## src/rtl/ps2_rx_ctrl_pkg.sv

```systemverilog
// Shared types and constants for the PS/2 receive path.
package ps2_pkg;

  typedef enum logic [1:0] {
    S_IDLE   = 2'd0,
    S_DATA   = 2'd1,
    S_PARITY = 2'd2,
    S_STOP   = 2'd3
  } ps2_state_t;

  localparam logic [1:0] ERR_NONE    = 2'd0;
  localparam logic [1:0] ERR_PARITY  = 2'd1;
  localparam logic [1:0] ERR_STOP    = 2'd2;
  localparam logic [1:0] ERR_TIMEOUT = 2'd3;

  localparam int PS2_FRAME_BITS = 11;

endpackage

```

## src/rtl/ps2_rx_ctrl_if.sv

```systemverilog
// Byte-level interface between the PS/2 receiver and its consumer (scan-code decoder).
interface ps2_rx_ctrl_if;
  logic       rx_en;
  logic [7:0] rx_data;
  logic       rx_valid;
  logic       rx_err;
  logic [1:0] err_code;
  logic       busy;

  modport master (input rx_en, output rx_data, rx_valid, rx_err, err_code, busy);
  modport slave  (output rx_en, input rx_data, rx_valid, rx_err, err_code, busy);
endinterface

```

## src/rtl/ps2_clk_filter.sv

```systemverilog
// Synchronises the raw PS/2 pins, de-glitches ps2_clk and emits a one-cycle
// pulse on each filtered falling edge alongside the synchronised data bit.
module ps2_clk_filter #(
  parameter int FILTER_LEN = 8
) (
  input  logic clk,
  input  logic reset,
  input  logic ps2_clk,
  input  logic ps2_data,
  output logic fall_tick,
  output logic data_sync
);
  localparam int CNT_W = $clog2(FILTER_LEN + 1);

  logic             clk_s1_q, clk_s2_q, dat_s1_q, dat_s2_q;
  logic             filt_q, filt_d;
  logic             tick_q, tick_d;
  logic [CNT_W-1:0] cnt_q, cnt_d;

  // Any sample that agrees with the filtered level restarts the run count.
  always_comb begin
    filt_d = filt_q;
    cnt_d  = '0;
    if (clk_s2_q != filt_q) begin
      if (cnt_q == CNT_W'(FILTER_LEN - 1)) filt_d = clk_s2_q;
      else                                 cnt_d  = cnt_q + CNT_W'(1);
    end
    tick_d = filt_q & ~filt_d;
  end

  always_ff @(posedge clk) begin
    if (reset) begin
      clk_s1_q <= 1'b1;
      clk_s2_q <= 1'b1;
      dat_s1_q <= 1'b1;
      dat_s2_q <= 1'b1;
      filt_q   <= 1'b1;
      cnt_q    <= '0;
      tick_q   <= 1'b0;
    end else begin
      clk_s1_q <= ps2_clk;
      clk_s2_q <= clk_s1_q;
      dat_s1_q <= ps2_data;
      dat_s2_q <= dat_s1_q;
      filt_q   <= filt_d;
      cnt_q    <= cnt_d;
      tick_q   <= tick_d;
    end
  end

  assign fall_tick = tick_q;
  assign data_sync = dat_s2_q;
endmodule

```

## src/rtl/ps2_rx_ctrl.sv

```systemverilog
// PS/2 receive controller: frames start/8 data/odd parity/stop, reports
// good bytes with rx_valid and discarded frames with rx_err + err_code.
module ps2_rx_ctrl
  import ps2_pkg::*;
#(
  parameter int FILTER_LEN  = 8,
  parameter int TIMEOUT_CYC = 100000
) (
  input  logic          clk,
  input  logic          reset,
  input  logic          ps2_clk,
  input  logic          ps2_data,
  ps2_rx_ctrl_if.master rx_if
);
  localparam int TMO_W = $clog2(TIMEOUT_CYC);

  logic fall_tick, data_bit;

  ps2_clk_filter #(.FILTER_LEN(FILTER_LEN)) u_filter (
    .clk       (clk),
    .reset     (reset),
    .ps2_clk   (ps2_clk),
    .ps2_data  (ps2_data),
    .fall_tick (fall_tick),
    .data_sync (data_bit)
  );

  ps2_state_t       state_q, state_d;
  logic [2:0]       bit_cnt_q, bit_cnt_d;
  logic [7:0]       shift_q, shift_d;
  logic             parity_q, parity_d;
  logic [TMO_W-1:0] tmo_q, tmo_d;
  logic [7:0]       rx_data_q, rx_data_d;
  logic             rx_valid_q, rx_valid_d;
  logic             rx_err_q, rx_err_d;
  logic [1:0]       err_code_q, err_code_d;

  always_comb begin
    state_d    = state_q;
    bit_cnt_d  = bit_cnt_q;
    shift_d    = shift_q;
    parity_d   = parity_q;
    tmo_d      = '0;
    rx_data_d  = rx_data_q;
    rx_valid_d = 1'b0;
    rx_err_d   = 1'b0;
    err_code_d = err_code_q;

    if (state_q == S_IDLE) begin
      if (fall_tick && rx_if.rx_en && !data_bit) begin
        state_d   = S_DATA;
        bit_cnt_d = '0;
        shift_d   = '0;
      end
    end else if (fall_tick) begin
      // A bit arriving on the expiry cycle takes precedence over the timeout.
      unique case (state_q)
        S_DATA: begin
          shift_d   = {data_bit, shift_q[7:1]};
          bit_cnt_d = bit_cnt_q + 3'd1;
          if (bit_cnt_q == 3'd7) state_d = S_PARITY;
        end
        S_PARITY: begin
          parity_d = data_bit;
          state_d  = S_STOP;
        end
        S_STOP: begin
          state_d = S_IDLE;
          if (!(^{shift_q, parity_q})) begin
            rx_err_d   = 1'b1;
            err_code_d = ERR_PARITY;
          end else if (!data_bit) begin
            rx_err_d   = 1'b1;
            err_code_d = ERR_STOP;
          end else begin
            rx_valid_d = 1'b1;
            rx_data_d  = shift_q;
          end
        end
        default: state_d = S_IDLE;
      endcase
    end else if (tmo_q == TMO_W'(TIMEOUT_CYC - 1)) begin
      state_d    = S_IDLE;
      rx_err_d   = 1'b1;
      err_code_d = ERR_TIMEOUT;
    end else begin
      tmo_d = tmo_q + TMO_W'(1);
    end
  end

  always_ff @(posedge clk) begin
    if (reset) begin
      state_q    <= S_IDLE;
      bit_cnt_q  <= '0;
      shift_q    <= '0;
      parity_q   <= 1'b0;
      tmo_q      <= '0;
      rx_data_q  <= '0;
      rx_valid_q <= 1'b0;
      rx_err_q   <= 1'b0;
      err_code_q <= ERR_NONE;
    end else begin
      state_q    <= state_d;
      bit_cnt_q  <= bit_cnt_d;
      shift_q    <= shift_d;
      parity_q   <= parity_d;
      tmo_q      <= tmo_d;
      rx_data_q  <= rx_data_d;
      rx_valid_q <= rx_valid_d;
      rx_err_q   <= rx_err_d;
      err_code_q <= err_code_d;
    end
  end

  assign rx_if.rx_data  = rx_data_q;
  assign rx_if.rx_valid = rx_valid_q;
  assign rx_if.rx_err   = rx_err_q;
  assign rx_if.err_code = err_code_q;
  assign rx_if.busy     = (state_q != S_IDLE);
endmodule

```

## src/flat_wrapper.sv

```systemverilog
// flat-port wrapper written by rule: the top's interface ports become plain ports
module ps2_rx_ctrl_flat import ps2_pkg::*;
#(
  parameter int FILTER_LEN  = 8,
  parameter int TIMEOUT_CYC = 100000
)
  (clk, reset, ps2_clk, ps2_data, rx_if_rx_en, rx_if_rx_data, rx_if_rx_valid, rx_if_rx_err, rx_if_err_code, rx_if_busy);
  ps2_rx_ctrl_if rx_if_i ();
  input  logic clk;
  input  logic reset;
  input  logic ps2_clk;
  input  logic ps2_data;
  input wire logic [$bits(rx_if_i.rx_en)-1:0] rx_if_rx_en;
  output wire logic [$bits(rx_if_i.rx_data)-1:0] rx_if_rx_data;
  output wire logic [$bits(rx_if_i.rx_valid)-1:0] rx_if_rx_valid;
  output wire logic [$bits(rx_if_i.rx_err)-1:0] rx_if_rx_err;
  output wire logic [$bits(rx_if_i.err_code)-1:0] rx_if_err_code;
  output wire logic [$bits(rx_if_i.busy)-1:0] rx_if_busy;
  assign rx_if_i.rx_en = rx_if_rx_en;
  assign rx_if_rx_data = rx_if_i.rx_data;
  assign rx_if_rx_valid = rx_if_i.rx_valid;
  assign rx_if_rx_err = rx_if_i.rx_err;
  assign rx_if_err_code = rx_if_i.err_code;
  assign rx_if_busy = rx_if_i.busy;
  ps2_rx_ctrl #(.FILTER_LEN(FILTER_LEN), .TIMEOUT_CYC(TIMEOUT_CYC)) u_core (.clk(clk), .reset(reset), .ps2_clk(ps2_clk), .ps2_data(ps2_data), .rx_if(rx_if_i));
endmodule
```

## config.mk

```make
export PLATFORM = ihp-sg13g2
export DESIGN_NAME = ps2_rx_ctrl_flat
export DESIGN_NICKNAME = d
export VERILOG_FILES = /design/src/rtl/ps2_rx_ctrl_pkg.sv /design/src/rtl/ps2_rx_ctrl_if.sv /design/src/rtl/ps2_clk_filter.sv /design/src/rtl/ps2_rx_ctrl.sv /design/src/flat_wrapper.sv
export SDC_FILE = /design/constraint.sdc
export NUM_CORES = 1
export LEC_CHECK = 0
export CAP_MARGIN = 30
export CORE_MARGIN = 30
export CORE_UTILIZATION = 63
export CTS_BUF_LIST = sg13g2_buf_4 sg13g2_buf_8
export DETAILED_ROUTE_END_ITERATION = 8
export DONT_BUFFER_PORTS = 1
export PLACE_DENSITY = 0.83
export SLEW_MARGIN = 20
export SYNTH_ARGS = -nofsm -noshare
export SYNTH_HDL_FRONTEND = slang
export SYNTH_SLANG_ARGS = --single-unit
```

## constraint.sdc

```tcl
create_clock -name clk -period 1.4 [get_ports clk]
set_input_delay 0 -clock clk [delete_from_list [all_inputs] [get_ports clk]]
set_output_delay 0 -clock clk [all_outputs]
set_load 0.03 [all_outputs]
```

## ihp-sg13g2_excerpts/config.mk

```make
# From ihp-sg13g2/config.mk (excerpt)
# The design's config.mk overrides what is set with ?=.
export DONT_USE_CELLS += \
sg13g2_lgcp_1 \
sg13g2_sighold \
sg13g2_slgcp_1 \
sg13g2_dfrbp_2
export IO_PLACER_V ?= Metal2
export IO_PLACER_H ?= Metal3
export CORE_MARGIN ?= 17.5
export PLACE_DENSITY ?= 0.65
export MIN_ROUTING_LAYER    ?= Metal2
export MAX_ROUTING_LAYER    ?= Metal5
```

## ihp-sg13g2_excerpts/tech.lef

```lef
# From ihp-sg13g2/lef/sg13g2_tech.lef (excerpt)
LAYER Metal2
  TYPE ROUTING ;
  DIRECTION VERTICAL ;
  PITCH 0.48 ;
  WIDTH 0.20 ;
END Metal2
LAYER Metal3
  TYPE ROUTING ;
  DIRECTION HORIZONTAL ;
  PITCH 0.42 ;
  WIDTH 0.20 ;
END Metal3
LAYER Metal4
  TYPE ROUTING ;
  DIRECTION VERTICAL ;
  PITCH 0.48 ;
  WIDTH 0.20 ;
END Metal4
LAYER Metal5
  TYPE ROUTING ;
  DIRECTION HORIZONTAL ;
  PITCH 0.42 ;
  WIDTH 0.20 ;
END Metal5
# From ihp-sg13g2/lef/sg13g2_stdcell.lef (excerpt)
SITE CoreSite
  CLASS CORE ;
  SIZE 0.48 BY 3.78 ;
END CoreSite
```

## ihp-sg13g2_excerpts/setRC.tcl

```tcl
# From ihp-sg13g2/setRC.tcl (excerpt)
# Resistance in kohm and capacitance in pF, per um of wire. Final timing uses extracted values instead.
set_layer_rc -layer Metal2 -resistance 2.53519E-03 -capacitance 1.69121E-04
set_layer_rc -layer Metal3 -resistance 1.54329E-03 -capacitance 1.82832E-04
set_layer_rc -layer Metal4 -resistance 6.31424E-04 -capacitance 1.66454E-04
set_layer_rc -layer Metal5 -resistance 6.84051E-04 -capacitance 8.57431E-05
set_wire_rc -signal -resistance 2.07259E-03 -capacitance 1.73072E-04
set_wire_rc -clock -resistance 2.48603E-03 -capacitance 1.44812E-04
```

## ihp-sg13g2_excerpts/cells.lib

```liberty
/* Parts of the Liberty data used for synthesis and timing (excerpt, values as in the source).
   Cells: for some kinds of gate, the type with the most total area after synthesis of run 1. Some
   cells of the worst setup path after layout of run 1 are included. Some of that path's arcs have
   their delay table, with only the index points near the path's slews and loads. Of an arc's
   conditions, only those that set its delay on the path are kept. The other tables are samples, cut
   to their first index points. Everything else is left out. */
/* ihp-sg13g2/lib/sg13g2_stdcell_typ_1p20V_25C.lib */
library (sg13g2_stdcell_typ_1p20V_25C) {
  delay_model : table_lookup;
  capacitive_load_unit (1,pf);
  leakage_power_unit : "1pW";
  time_unit : "1ns";
  voltage_unit : "1V";
  nom_temperature : 25;
  nom_voltage : 1.2;
  operating_conditions (sg13g2_stdcell_typ_1p20V_25C) {
    process : 1;
    temperature : 25;
    voltage : 1.2;
  }
  power_lut_template (POWER_7x7ds1) {
    variable_1 : input_transition_time;
    variable_2 : total_output_net_capacitance;
  }
  lu_table_template (TIMING_DELAY_7x7ds1) {
    variable_1 : input_net_transition;
    variable_2 : total_output_net_capacitance;
  }
  power_lut_template (passive_POWER_7x1ds1) {
    variable_1 : input_transition_time;
  }
  cell (sg13g2_a221oi_1) {
    area : 14.5152;
    pin (Y) {
      direction : "output";
      function : "!((A1*A2)+(B1*B2)+C1)";
      max_capacitance : 0.3;
      timing () {
        related_pin : "A1";
        timing_sense : negative_unate;
        timing_type : combinational;
        when : "(A2 * B1 * !B2 * !C1)";
        cell_rise (TIMING_DELAY_7x7ds1) {
          index_1 ("0.0186, 0.0966");
          index_2 ("0.001, 0.0234, 0.039");
          values ( \
            "0.10679, 0.30735, 0.444921", \
            "0.135137, 0.3378, 0.475713" \
          );
        }
      }
    }
    pin (A1) {
      direction : "input";
      capacitance : 0.00296655;
      rise_capacitance : 0.00294125;
      fall_capacitance : 0.00299185;
    }
    pin (A2) {
      direction : "input";
      capacitance : 0.00300247;
      rise_capacitance : 0.00305076;
      fall_capacitance : 0.00295419;
    }
    pin (B1) {
      direction : "input";
      capacitance : 0.00292453;
      rise_capacitance : 0.00291621;
      fall_capacitance : 0.00293285;
    }
    pin (B2) {
      direction : "input";
      capacitance : 0.00302059;
      rise_capacitance : 0.00308525;
      fall_capacitance : 0.00295594;
    }
    pin (C1) {
      direction : "input";
      capacitance : 0.0028559;
      rise_capacitance : 0.00293337;
      fall_capacitance : 0.00277843;
    }
  }
  cell (sg13g2_and4_1) {
    area : 14.5152;
    pin (X) {
      direction : "output";
      function : "(A*B*C*D)";
      max_capacitance : 0.3;
      timing () {
        related_pin : "C";
        timing_sense : positive_unate;
        timing_type : combinational;
        cell_rise (TIMING_DELAY_7x7ds1) {
          index_1 ("0.0186, 0.0966");
          index_2 ("0.001, 0.0234");
          values ( \
            "0.135677, 0.218892", \
            "0.163985, 0.247489" \
          );
        }
      }
    }
    pin (A) {
      direction : "input";
      capacitance : 0.00236977;
      rise_capacitance : 0.0023564;
      fall_capacitance : 0.00238314;
    }
    pin (B) {
      direction : "input";
      capacitance : 0.00249579;
      rise_capacitance : 0.00253026;
      fall_capacitance : 0.00246131;
    }
    pin (C) {
      direction : "input";
      capacitance : 0.00249119;
      rise_capacitance : 0.00253497;
      fall_capacitance : 0.00244741;
    }
    pin (D) {
      direction : "input";
      capacitance : 0.00249915;
      rise_capacitance : 0.00255237;
      fall_capacitance : 0.00244592;
    }
  }
  cell (sg13g2_buf_1) {
    area : 7.2576;
    pin (X) {
      direction : "output";
      function : "A";
      max_capacitance : 0.3;
      timing () {
        related_pin : "A";
        timing_sense : positive_unate;
        timing_type : combinational;
        cell_fall (TIMING_DELAY_7x7ds1) {
          index_1 ("0.0966, 0.174");
          index_2 ("0.001, 0.0234, 0.039");
          values ( \
            "0.0854813, 0.142136, 0.177085", \
            "0.105421, 0.163464, 0.198522" \
          );
        }
      }
    }
    pin (A) {
      direction : "input";
      capacitance : 0.00226339;
      rise_capacitance : 0.00229273;
      fall_capacitance : 0.00223405;
    }
  }
  cell (sg13g2_dfrbpq_1) {
    area : 48.9888;
    cell_leakage_power : 510.516;
    pin (Q) {
      direction : "output";
      function : "IQ";
      max_capacitance : 0.3;
      timing () {
        related_pin : "CLK";
        timing_sense : non_unate;
        timing_type : rising_edge;
        cell_rise (TIMING_DELAY_7x7ds1) {
          index_1 ("0.0186, 0.0966");
          index_2 ("0.001, 0.0234");
          values ( \
            "0.156312, 0.221556", \
            "0.193883, 0.259702" \
          );
        }
      }
    }
    pin (CLK) {
      direction : "input";
      capacitance : 0.00276968;
      rise_capacitance : 0.00296935;
      fall_capacitance : 0.00253673;
      internal_power () {
        rise_power (passive_POWER_7x1ds1) {
          index_1 ("0.0186, 0.0966, 0.174");
          values ( \
            "0.0110468, 0.0106605, 0.0106869" \
          );
        }
      }
    }
    pin (D) {
      direction : "input";
      capacitance : 0.00141962;
      rise_capacitance : 0.00140953;
      fall_capacitance : 0.00142972;
    }
    pin (RESET_B) {
      direction : "input";
      capacitance : 0.00508666;
      rise_capacitance : 0.00509659;
      fall_capacitance : 0.00507838;
    }
    ff (IQ,IQN) {
      clear : "RESET_B'";
      clocked_on : "CLK";
      next_state : "D";
    }
  }
  cell (sg13g2_mux2_1) {
    area : 18.144;
    cell_leakage_power : 246.339;
    pin (X) {
      direction : "output";
      function : "(!S*A0)+(S*A1)";
      max_capacitance : 0.3;
    }
    pin (A0) {
      direction : "input";
      capacitance : 0.00278055;
      rise_capacitance : 0.00282301;
      fall_capacitance : 0.00273808;
    }
    pin (A1) {
      direction : "input";
      capacitance : 0.00288461;
      rise_capacitance : 0.0029269;
      fall_capacitance : 0.00284232;
    }
    pin (S) {
      direction : "input";
      capacitance : 0.00505031;
      rise_capacitance : 0.00509659;
      fall_capacitance : 0.00500403;
    }
  }
  cell (sg13g2_nand2_1) {
    area : 7.2576;
    cell_leakage_power : 81.2456;
    pin (Y) {
      direction : "output";
      function : "!(A*B)";
      max_capacitance : 0.3;
    }
    pin (A) {
      direction : "input";
      capacitance : 0.00288593;
      rise_capacitance : 0.00292764;
      fall_capacitance : 0.00284422;
    }
    pin (B) {
      direction : "input";
      capacitance : 0.00297812;
      rise_capacitance : 0.00309603;
      fall_capacitance : 0.0028602;
    }
  }
  cell (sg13g2_nor2b_1) {
    area : 9.072;
    cell_leakage_power : 130.258;
    pin (Y) {
      direction : "output";
      function : "!(A+!B_N)";
      max_capacitance : 0.3;
      timing () {
        related_pin : "B_N";
        timing_sense : positive_unate;
        timing_type : combinational;
        cell_rise (TIMING_DELAY_7x7ds1) {
          index_1 ("0.0966, 0.174, 0.3294");
          index_2 ("0.001, 0.0234, 0.039");
          values ( \
            "0.105429, 0.236985, 0.327056", \
            "0.126989, 0.258726, 0.348764", \
            "0.15766, 0.290193, 0.380441" \
          );
        }
      }
    }
    pin (A) {
      direction : "input";
      capacitance : 0.00292348;
      rise_capacitance : 0.00299738;
      fall_capacitance : 0.00284958;
    }
    pin (B_N) {
      direction : "input";
      capacitance : 0.00226593;
      rise_capacitance : 0.00229613;
      fall_capacitance : 0.00223574;
    }
  }
  cell (sg13g2_xnor2_1) {
    area : 14.5152;
    cell_leakage_power : 194.767;
    pin (Y) {
      direction : "output";
      function : "!(A^B)";
      max_capacitance : 0.3;
      internal_power () {
        related_pin : "B";
        rise_power (POWER_7x7ds1) {
          index_1 ("0.0186, 0.0966, 0.174");
          index_2 ("0.001, 0.0234");
          values ( \
            "0.00795466, 0.0079216", \
            "0.00761747, 0.00777512", \
            "0.00762305, 0.00778906" \
          );
        }
      }
    }
    pin (A) {
      direction : "input";
      capacitance : 0.00562179;
      rise_capacitance : 0.00565498;
      fall_capacitance : 0.0055886;
    }
    pin (B) {
      direction : "input";
      capacitance : 0.00508831;
      rise_capacitance : 0.00510961;
      fall_capacitance : 0.00506701;
    }
  }
}
```

* Use of the excerpt's cells after synthesis of run 1
Instances and area:
- dfrbpq_1 | number 53, total area 2596.4 µm²
- xnor2_1 | number 17, total area 246.8 µm²
- nor2b_1 | number 26, total area 235.9 µm²
- mux2_1 | number 10, total area 181.4 µm²
- nand2_1 | number 15, total area 108.9 µm²
- and4_1 | number 4, total area 58.1 µm²
- buf_1 | number 4, total area 29.0 µm²
- a221oi_1 | number 1, total area 14.5 µm²
- types not in the excerpt (21) | number 121, total area 1135.5 µm²
- all cells | number 251, total area 4606.5 µm²

* Cell delays on the worst setup path of the routed design of run 1
Loads are pin plus wire capacitance. Wire resistance can move a delay away from a plain table lookup.
Start of the path: path kind register to register, launch clock arrival 0.2323 ns
Arcs:
- dfrbpq_1 | pins CLK to Q, edge in and out rise to rise, input wire delay 0.0000 ns, slew at the input 0.0484 ns, load 0.0182 pF, cell delay 0.2208 ns
- and4_1 | pins C to X, edge in and out rise to rise, input wire delay 0.0002 ns, slew at the input 0.0816 ns, load 0.0124 pF, cell delay 0.2012 ns
- and2_1 | pins B to X, edge in and out rise to rise, input wire delay 0.0001 ns, slew at the input 0.0734 ns, load 0.0192 pF, cell delay 0.1488 ns
- nand4_1 | pins B to Y, edge in and out rise to fall, input wire delay 0.0002 ns, slew at the input 0.0883 ns, load 0.0083 pF, cell delay 0.1542 ns
- buf_1 | pins A to X, edge in and out fall to fall, input wire delay 0.0001 ns, slew at the input 0.1344 ns, load 0.0130 pF, cell delay 0.1260 ns
- a221oi_1 | pins A1 to Y, edge in and out fall to rise, input wire delay 0.0001 ns, slew at the input 0.0512 ns, load 0.0104 pF, cell delay 0.2036 ns
- nor2b_1 | pins B_N to Y, edge in and out rise to rise, input wire delay 0.0001 ns, slew at the input 0.1927 ns, load 0.0021 pF, cell delay 0.1369 ns
End of the path: arrival 1.4246 ns, required time 1.5117 ns, slack 0.0872 ns

==> run summary, run 1 <==
Final Wtd Congestion: 0.496
num tapcells: 0
Crit. End Element: flop
area occupied by multi-input gates: 1810 µm²
HPWL Detailed: 4.36 mm
fin. max-slew vios: 0
PortBufs: 0
Worst-Skew Late Latency: 230 ps
period utilization: 93.8%
Startpoint Class: flop
R2R Path End: u_core.rx_if.rx_err
Routed Antenna Nets: 0
via count: 1,688
Post-Route WL: 6.12 mm
area grow syn2layout: 12.8%
Crit Path Category: reg2reg
final hold vios: 0
# IOs: 18
Die Span X: 146 µm
clk root buf: buf_4
FF-to-FF setup slack: 90 ps
Reg2Reg Depth: 6
H-tree lvl count: 3
# setup viols final: 0
post-layout min period: 1310 ps
worst r2r src: u_core.tmo_q[1]
largest net degree at the start of global routing: 36
Hold Path Depth: 3
cell area power density: 505 nW/µm²
pre-CTS WS: 33.5 ps
initial antenna violation count: 0
CTS buffer count: 9
most frequent cells in the layout: tiehi, dfrbpq_1, nor2_1, nor2b_1, xnor2_1
WHS Endpoint: u_core.shift_q[0]
CTS max path bufs: 2
Fmax: 0.762 GHz
final worst slack: 87.2 ps
CTS tree: built
full die area: 21,200 µm²
routed len/inst: 18.8 µm
Cells after Synth: 251
Max IR drop VDD: 0.00607 V
Core ar.: 7070 µm²
global-route wire length before repair: 9.57 mm
DR iter-0 viols: 90
most common cell after layout, fill and taps aside: tiehi
fill count: 314
Synth Cell Area: 4610 µm²
Syn. warnings: 1
DIE HEIGHT: 146 µm
Via density: 5.19
status: finished, final reports clean
antenna cells: 0
HP Class: in2reg
Overall Global Routing Usage: 3.92%
synth unique cells: 29
vias in the first global route: 1,662
worst slew pin tran: 293 ps
total of max-cap violations: 0
Worst Skew: 3.62 ps
setup TNS: 0 ps
min-delay src: reset
Overflow after GRT: 0
FF+latch count, synth: 53
leakage power: 139 nW
Mean Syn Cell Area: 18.4 µm²
Pre-antenna DRT Iters: 4
Placement Rows: 22
max-fanout violation count: 0
crit path max fanout: 4
nets@finish: 329
unrepaired setup endpoints after global routing: false
CTS sink cnt: 53
Data arrival, critical path: 1420 ps
Sequential Area: 2600 µm²
Seq/Total Area, Yosys: 56.4%
Starting Density: 65.2%
worst endpoint required time: 1510 ps
clk slew on worst S/H paths: 50 ps
ratio of cells with drive above 1 in the final layout: 5.54%
slew margin rel.: 88.3%
drc violations: 0
[power by group]
part | switching, mW | internal, mW
clock network | 0.307 | 0.243
logic | 0.0297 | 0.0112
registers | 0.00209 | 2.03
total | 0.339 | 2.29
[cells by family (layout without fill, tap and decap cells)]
family	after synthesis	in the layout	synth area share, %
simple gates	111	111	20.9
xor+xnor	26	26	8.19
other cells	1	53	0.158
compound gates	27	27	5.90
buf+inv	22	44	4.10
mux	11	11	4.37
flops	53	53	56.4
[routing by layer]
layer   global-route usage (%)  routed length, µm
Metal2                    9.71               3350
Metal3                    6.35               2760
Metal4                       0                 12
Metal5                       0                  0
[synth_stat cells]
cell type	count	area, µm²
buf_2	2	18.1
nand3b_1	1	12.7
and4_1	4	58.1
nor4_1	2	21.8
mux2_1	10	181
xor2_1	9	131
or2_1	7	63.5
a22oi_1	8	86.8
nor2b_1	26	236
nor2_2	1	10.9
and3_1	1	12.7
o21ai_1	8	72.6
a221oi_1	1	14.5
nand4_1	4	43.5
buf_8	3	70.8
nand3_1	6	54.4
nor3_1	4	36.3
nand2b_1	4	36.3
nor2_1	32	232
a21o_1	2	25.4
and2_1	4	36.3
nand2_1	15	109
buf_1	4	29.0
a21oi_1	8	72.6
mux2_2	1	20.0
dfrbpq_1	53	2600
tiehi	1	7.26
xnor2_1	17	247
inv_1	13	70.8
[area by class of cell]
class                   instances  area share, %
inverters                      13           1.36
clock inverters                 3          0.314
repair buffers                 19           3.39
tie cells                      53           7.40
clock buffers                   9           2.51
multi-input cells             175           34.9
flip-flops and latches         53           50.1
[worst max path at each step]
stage | startpoint | endpoint | slack [ps] | cells past startpoint
detailed placement | u_core.shift_q[4] | u_core.rx_if.rx_data[3] | 30 | 7
floorplan | u_core.tmo_q[0] | u_core.tmo_q[16] | 170 | 7
global route | u_core.shift_q[4] | u_core.rx_if.rx_data[2] | 2 | 7
CTS | u_core.shift_q[4] | u_core.rx_if.rx_data[4] | 20 | 7
finish | u_core.tmo_q[1] | u_core.rx_if.rx_err | 90 | 6
global placement | u_core.tmo_q[0] | u_core.tmo_q[2] | 90 | 7
[registers in the layout (all words and copies together) (netlist names)]
register	cells
u_core.rx_if.rx_data	8
u_core.rx_if.err_code	2
u_core.rx_if.rx_err	1
u_core.state_q	2
u_core.u_filter.cnt_q	4
u_core.u_filter.clk_s2_q	1
u_core.u_filter.dat_s1_q	1
u_core.u_filter.clk_s1_q	1
u_core.u_filter.fall_tick	1
u_core.tmo_q	17
u_core.u_filter.filt_q	1
u_core.bit_cnt_q	3
u_core.shift_q	8
u_core.u_filter.data_sync	1
u_core.parity_q	1
u_core.rx_if.rx_valid	1
[metrics by stage]
| stage | utilization, % | instance area (µm²) | std cells | hold WS, ps | power [mW] |
|---|---|---|---|---|---|
| floorplan | - | 4980 | 303 | 105 | 2.09 |
| detailed placement | 69.8 | 4930 | 302 | 76.5 | 2.08 |
| finish | 73.5 | 5200 | 325 | 24.2 | 2.63 |
| global placement | 69.8 | 4930 | 302 | 79.6 | 2.08 |
| global route | 73.5 | 5200 | 325 | 17.3 | 2.70 |
| CTS | 72.6 | 5130 | 317 | 9.58 | 2.64 |
[worst max-delay path: stages (launching register included)]
cell	delay [ps]
dfrbpq_1	220
and4_1	200
and2_1	150
nand4_1	150
buf_1	130
a221oi_1	200
nor2b_1	140
[timing repair]
item                                   4_1_cts  5_1_grt
setup endpoints to repair                    0       17
endpoints found under the hold margin       29        0
setup buffers                                0        2
resized for setup                            0        5
hold buffers                                 3        0
No activity file was read; power rests on OpenSTA's default activity.
==> run 2: changes to the inputs <==
--- a/config.mk
+++ b/config.mk
@@ -7,11 +7,11 @@
 export LEC_CHECK = 0
 export CAP_MARGIN = 30
 export CORE_MARGIN = 30
-export CORE_UTILIZATION = 63
+export CORE_UTILIZATION = 57
 export CTS_BUF_LIST = sg13g2_buf_4 sg13g2_buf_8
 export DETAILED_ROUTE_END_ITERATION = 8
 export DONT_BUFFER_PORTS = 1
-export PLACE_DENSITY = 0.83
+export PLACE_DENSITY = 0.79
 export SLEW_MARGIN = 20
 export SYNTH_ARGS = -nofsm -noshare
 export SYNTH_HDL_FRONTEND = slang
==> constraint.sdc (replaced) <==
create_clock -name clk -period 1.19 [get_ports clk]
set_input_delay 0 -clock clk [delete_from_list [all_inputs] [get_ports clk]]
set_output_delay 0 -clock clk [all_outputs]
set_load 0.03 [all_outputs]
==> run summary, run 2 (synthesized netlist as in run 1, its figures left out) <==
status: finished, violations left
failing checks: max-fanout violations, negative setup slack
routed len/inst: 20.5 µm (+9.1%)
Crit. End Element: flop
Top delay family on crit path: XOR/XNOR gates
Overflow after GRT: 0 (unchanged)
Overall Global Routing Usage: 4.64% (+0.72 points)
setup TNS: -628 ps (-628 ps)
Routed Antenna Nets: 0 (unchanged)
worst r2r src: u_core.shift_q[6]
buffers plus inverters on the worst setup path: 1 (unchanged)
Worst-Skew Late Latency: 230 ps (about the same)
CTS tree: built
# setup viols final: 10 (+10)
Data arrival, critical path: 1390 ps (-30 ps)
leakage power: 154 nW (+11%)
antenna cells: 0 (unchanged)
worst slew pin tran: 337 ps (+44.5 ps)
post-layout min period: 1270 ps (-38.5 ps)
unrepaired setup endpoints after global routing: true
# IOs: 18 (unchanged)
total of max-cap violations: 0 (unchanged)
Post-Route WL: 7.64 mm (+25%)
largest register by flop count: u_core.tmo_q
Crit Path Category: reg2reg
most common cell after layout, fill and taps aside: tiehi
max-fanout violation count: 1 (+1)
HPWL Detailed: 4.99 mm (+14%)
CTS sink cnt: 53 (unchanged)
clk slew on worst S/H paths: 50 ps (about the same)
Max IR drop VDD: 0.00630 V (+3.8%)
DIE HEIGHT: 150 µm (+3.0%)
Sequential Area: 2600 µm² (unchanged)
H-tree lvl count: 3 (unchanged)
clk root buf: buf_4
Via density: 5.14 (-1.0%)
placed inst area: 5130 µm² (+4.1%)
crit path max-delay cell type: dfrbpq_2
PortBufs: 0 (unchanged)
CTS max path bufs: 2 (unchanged)
crit path from: u_core.shift_q[6]
DR iter-0 viols: 66 (-27%)
initial antenna violation count: 0 (unchanged)
slew margin rel.: 86.6% (-1.8 points)
final hold vios: 0 (unchanged)
Fmax: 0.785 GHz (+3.0%)
Startpoint Class: flop
ratio of cells with drive above 1 in the final layout: 12.1% (+6.6 points)
crit path cell chain: xnor2_1 > xnor2_1 > xnor2_1 > xnor2_1 > and4_1 > buf_8 > mux2_1
num tapcells: 0 (unchanged)
global-route wire length before repair: 11.6 mm (+21%)
area occupied by multi-input gates: 1910 µm² (+5.0%)
drc violations: 0 (unchanged)
Pre-antenna DRT Iters: 4 (unchanged)
post-route design area: 5880 µm² (+13%)
final worst slack: -84.3 ps (-171 ps)
via count: 1,912 (+13%)
period utilization: 107% (+13 points)
fill count: 312 (-0.64%)
area grow syn2layout: 27.7%
full die area: 22,500 µm² (+6.1%)
HP Class: in2reg
max reg flops: 17 (unchanged)
Placement Rows: 23 (+4.5%)
Final Wtd Congestion: 0.475 (-4.3%)
CP max stage delay: 200 ps (-20 ps)
Die Span X: 150 µm (+3.0%)
Core ar.: 7760 µm² (+9.9%)
crit path max fanout: 8 (+4)
pre-CTS WS: -65.0 ps (-98.5 ps)
Starting Density: 59.4% (-5.9 points)
fin. max-slew vios: 0 (unchanged)
largest net degree at the start of global routing: 38 (+5.6%)
most frequent cells in the layout: tiehi, dfrbpq_1, buf_1, nor2b_1, dlygate4sd3_1
cell area power density: 530 nW/µm² (+5.0%)
Worst Hold Slack: 32.4 ps (+8.14 ps)
Worst Skew: 7.65 ps (+4.03 ps)
worst endpoint required time: 1310 ps (-200 ps)
nets@finish: 372 (+13%)
Crit path top cell by count: xnor2_1
CTS buffer count: 9 (unchanged)
vias in the first global route: 1,903 (+15%)
min-delay src: reset
==> run 2: changes by cell type in the layout (fill, tap and decap cells not counted), sizes merged <==
| cell | delta |
|---|---|
| buf | +23 |
| dlygate4sd3 | +20 |
| inv | +4 |
==> run 2: final timing paths <==
path	to	slack [ps]	cells past startpoint
worst max-delay path	u_core.rx_if.rx_data[6]	-80	7
worst min-delay path	u_core.shift_q[1]	30	4
worst max register to register	u_core.rx_if.rx_data[6]	-80	7
worst min register to register	u_core.u_filter.cnt_q[3]	280	2
==> run 2: final cells by class <==
class                   count  share of cell area, %
repair buffers             62                   12.7
inverters                  13                   1.20
multi-input cells         175                   32.4
clock inverters             7                  0.648
tie cells                  53                   6.54
flip-flops and latches     53                   44.3
clock buffers               9                   2.22
==> run 2: metal layers <==
| layer | routed length [µm] | share of wire (%) | vias to the layer above | global-route usage (%) |
|---|---|---|---|---|
| Metal1 | - | - | 1055 | - |
| Metal2 | 4560 | 60 | 825 | 13.0 |
| Metal3 | 2860 | 37 | 32 | 6.35 |
| Metal4 | 224 | 2.9 | 0 | 0 |
| Metal5 | 0 | 0 | - | 0 |
==> run 2: worst min-delay path: stages <==
cell and delay [ps]:
nor2b_1 30, buf_4 90, a22oi_1 90, inv_1 30
==> run 2: metrics by stage <==
step / utilization [%] / power [mW] / cells
floorplan: - / 2.46 / 303
global placement: 66.2 / 2.45 / 324
detailed placement: 66.2 / 2.45 / 324
CTS: 73.7 / 3.13 / 369
global route: 75.8 / 3.20 / 372
finish: 75.8 / 3.12 / 372
==> run 2: where the power goes <==
group | switching (mW) | total [mW] | internal, mW
clock | 0.380 | 0.677 | 0.297
combinational | 0.0320 | 0.0509 | 0.0189
sequential | 0.00243 | 2.39 | 2.39
total | 0.415 | 3.12 | 2.70
==> run 2: timing repair <==
action,in CTS,in global routing
pin swaps,8,21
hold endpoints to repair,28,12
hold buffers,22,1
gates resized for setup,2,27
cloned,0,0
setup buffers,7,5
endpoints found under the setup margin,21,39
==> run 3: changes to the inputs <==
==> constraint.sdc (replaced) <==
create_clock -name clk -period 1.09 [get_ports clk]
set_input_delay 0 -clock clk [delete_from_list [all_inputs] [get_ports clk]]
set_output_delay 0 -clock clk [all_outputs]
set_load 0.03 [all_outputs]
==> run summary, run 3 (synthesized netlist as in run 1, its figures left out) <==
status: finished, violations left
failing checks: negative hold slack, negative setup slack
Core ar.: 7760 µm² (unchanged)
full die area: 22,500 µm² (unchanged)
fin. max-slew vios: 0 (unchanged)
Data arrival, critical path: 1350 ps (-40 ps)
Startpoint Class: flop
Placement Rows: 23 (unchanged)
nets@finish: 390 (+4.8%)
max reg flops: 17 (unchanged)
clk slew on worst S/H paths: 50 ps (about the same)
DR iter-0 viols: 100 (+52%)
total of max-cap violations: 0 (unchanged)
CTS max path bufs: 2 (unchanged)
WHS Endpoint: u_core.parity_q
final hold vios: 11 (+11)
Hold Path Depth: 1 (-3)
crit path from: u_core.tmo_q[0]
num tapcells: 0 (unchanged)
hold_buf cts: 24 (+9.1%)
Worst Hold Slack: -181 ps (-213 ps)
CTS tree: built
largest net degree at the start of global routing: 38 (unchanged)
# IOs: 18 (unchanged)
Worst Skew: 8.78 ps (+1.12 ps)
Starting Density: 59.4% (unchanged)
DIE HEIGHT: 150 µm (unchanged)
vias in the first global route: 2,083 (+9.5%)
cell area power density: 567 nW/µm² (+7.0%)
period utilization: 113% (+6.1 points)
min-delay src: reset
antenna cells: 0 (unchanged)
ratio of cells with drive above 1 in the final layout: 12.3% (+0.24 points)
R2R Path End: u_core.tmo_q[1]
Crit. End Element: flop
Routed Antenna Nets: 0 (unchanged)
unrepaired setup endpoints after global routing: true
Die Span X: 150 µm (unchanged)
Most Crowded Layer GR: Metal2
Worst-Skew Late Latency: 230 ps (about the same)
clk root buf: buf_4
Pre-antenna DRT Iters: 4 (unchanged)
Reg2Reg Depth: 8 (+1)
leakage power: 148 nW (-4.2%)
most common cell after layout, fill and taps aside: tiehi
setup TNS: -3640 ps (-3010 ps)
worst slew pin tran: 308 ps (-29.2 ps)
Metal2 Track Usage GR: 12.2% (-0.74 points)
Final Wtd Congestion: 0.466 (-2.0%)
PortBufs: 0 (unchanged)
crit path max fanout: 5 (-3)
initial antenna violation count: 0 (unchanged)
Via density: 4.90 (-4.6%)
global-route wire length before repair: 12.1 mm (+4.3%)
slew margin rel.: 87.7% (+1.2 points)
max-fanout violation count: 0 (-1)
via count: 1,908 (-0.21%)
Overflow after GRT: 0 (unchanged)
largest register by flop count: u_core.tmo_q
CTS sink cnt: 53 (unchanged)
Max IR drop VDD: 0.00626 V (-0.69%)
most frequent cells in the layout: tiehi, dfrbpq_1, buf_1, nor2b_1, dlygate4sd3_1
GR Util Metal3: 7.08% (+0.73 points)
area grow syn2layout: 29.9%
worst r2r src: u_core.tmo_q[0]
drc violations: 0 (unchanged)
Overall Global Routing Usage: 4.74% (+0.10 points)
worst endpoint required time: 1210 ps (-100 ps)
FF-to-FF setup slack: -140 ps (-60 ps)
Fmax: 0.811 GHz (+3.3%)
HPWL Detailed: 5.04 mm (+0.99%)
Crit Path Category: reg2reg
routed len/inst: 19.1 µm (-6.9%)
HP Class: in2reg
post-layout min period: 1230 ps (-41.0 ps)
CTS buffer count: 9 (unchanged)
Metal4 Resource Use GR: 0.267% (+0.27 points)
H-tree lvl count: 3 (unchanged)
final worst slack: -143 ps (-59.0 ps)
# setup viols final: 31 (+21)
Post-Route WL: 7.44 mm (-2.7%)
==> run 3: per-stage QoR <==
stage	std cells	setup WS, ps	power [mW]	utilization [%]	instance area, µm²
2_1_floorplan	303	-100	2.68	-	5090
5_1_grt	389	-248	3.49	77.1	5980
3_5_place_dp	340	-123	2.68	68.5	5320
6_report	389	-143	3.39	77.1	5980
3_3_place_gp	340	-89.0	2.68	68.5	5320
4_1_cts	386	-127	3.42	76.7	5960
==> run 3: critical path, cell delays in order (launching register included) <==
cell,delay (ps)
dfrbpq_2,190
and4_1,190
and2_1,110
nand4_1,140
buf_1,110
and2_1,90
nand3b_1,110
buf_4,150
nor2_2,30
==> run 3: worst max path at each step <==
| stage | endpoint | slack, ps | cells past startpoint |
|---|---|---|---|
| 2_1_floorplan | u_core.rx_if.rx_data[0] | -100 | 7 |
| 3_3_place_gp | u_core.rx_if.rx_data[6] | -90 | 7 |
| 3_5_place_dp | u_core.rx_if.rx_data[3] | -120 | 7 |
| 4_1_cts | u_core.rx_if.rx_err | -130 | 6 |
| 5_1_grt | u_core.rx_if.rx_err | -250 | 6 |
| 6_report | u_core.tmo_q[1] | -140 | 8 |
==> run 3: power by group <==
part	switching, mW	internal [mW]
Combinational	0.0278	0.0170
Sequential	0.00278	2.61
Clock	0.417	0.321
==> run 3: area by class of cell <==
cell class | instances | area [µm²]
Timing Repair Buffer | 80 | 865
Clock buffer | 9 | 131
Clock inverter | 6 | 32.7
Sequential cell | 53 | 2610
Inverter | 13 | 70.8
Multi-Input combinational cell | 175 | 1890
Tie cell | 53 | 385
Fill cell | 319 | 1780
==> run 3: per-layer routing <==
metal	part of all wire, %	wire length (µm)
Metal4	2.9	215
Metal2	57	4260
Metal3	40	2940
Metal5	0.30	22
==> run 3: repair_timing <==
item	4_1_cts	5_1_grt
setup buffers	7	3
setup endpoints to repair	29	39
cloned	0	0
resized for setup	8	3
hold endpoints to repair	28	11
pin swaps	18	8
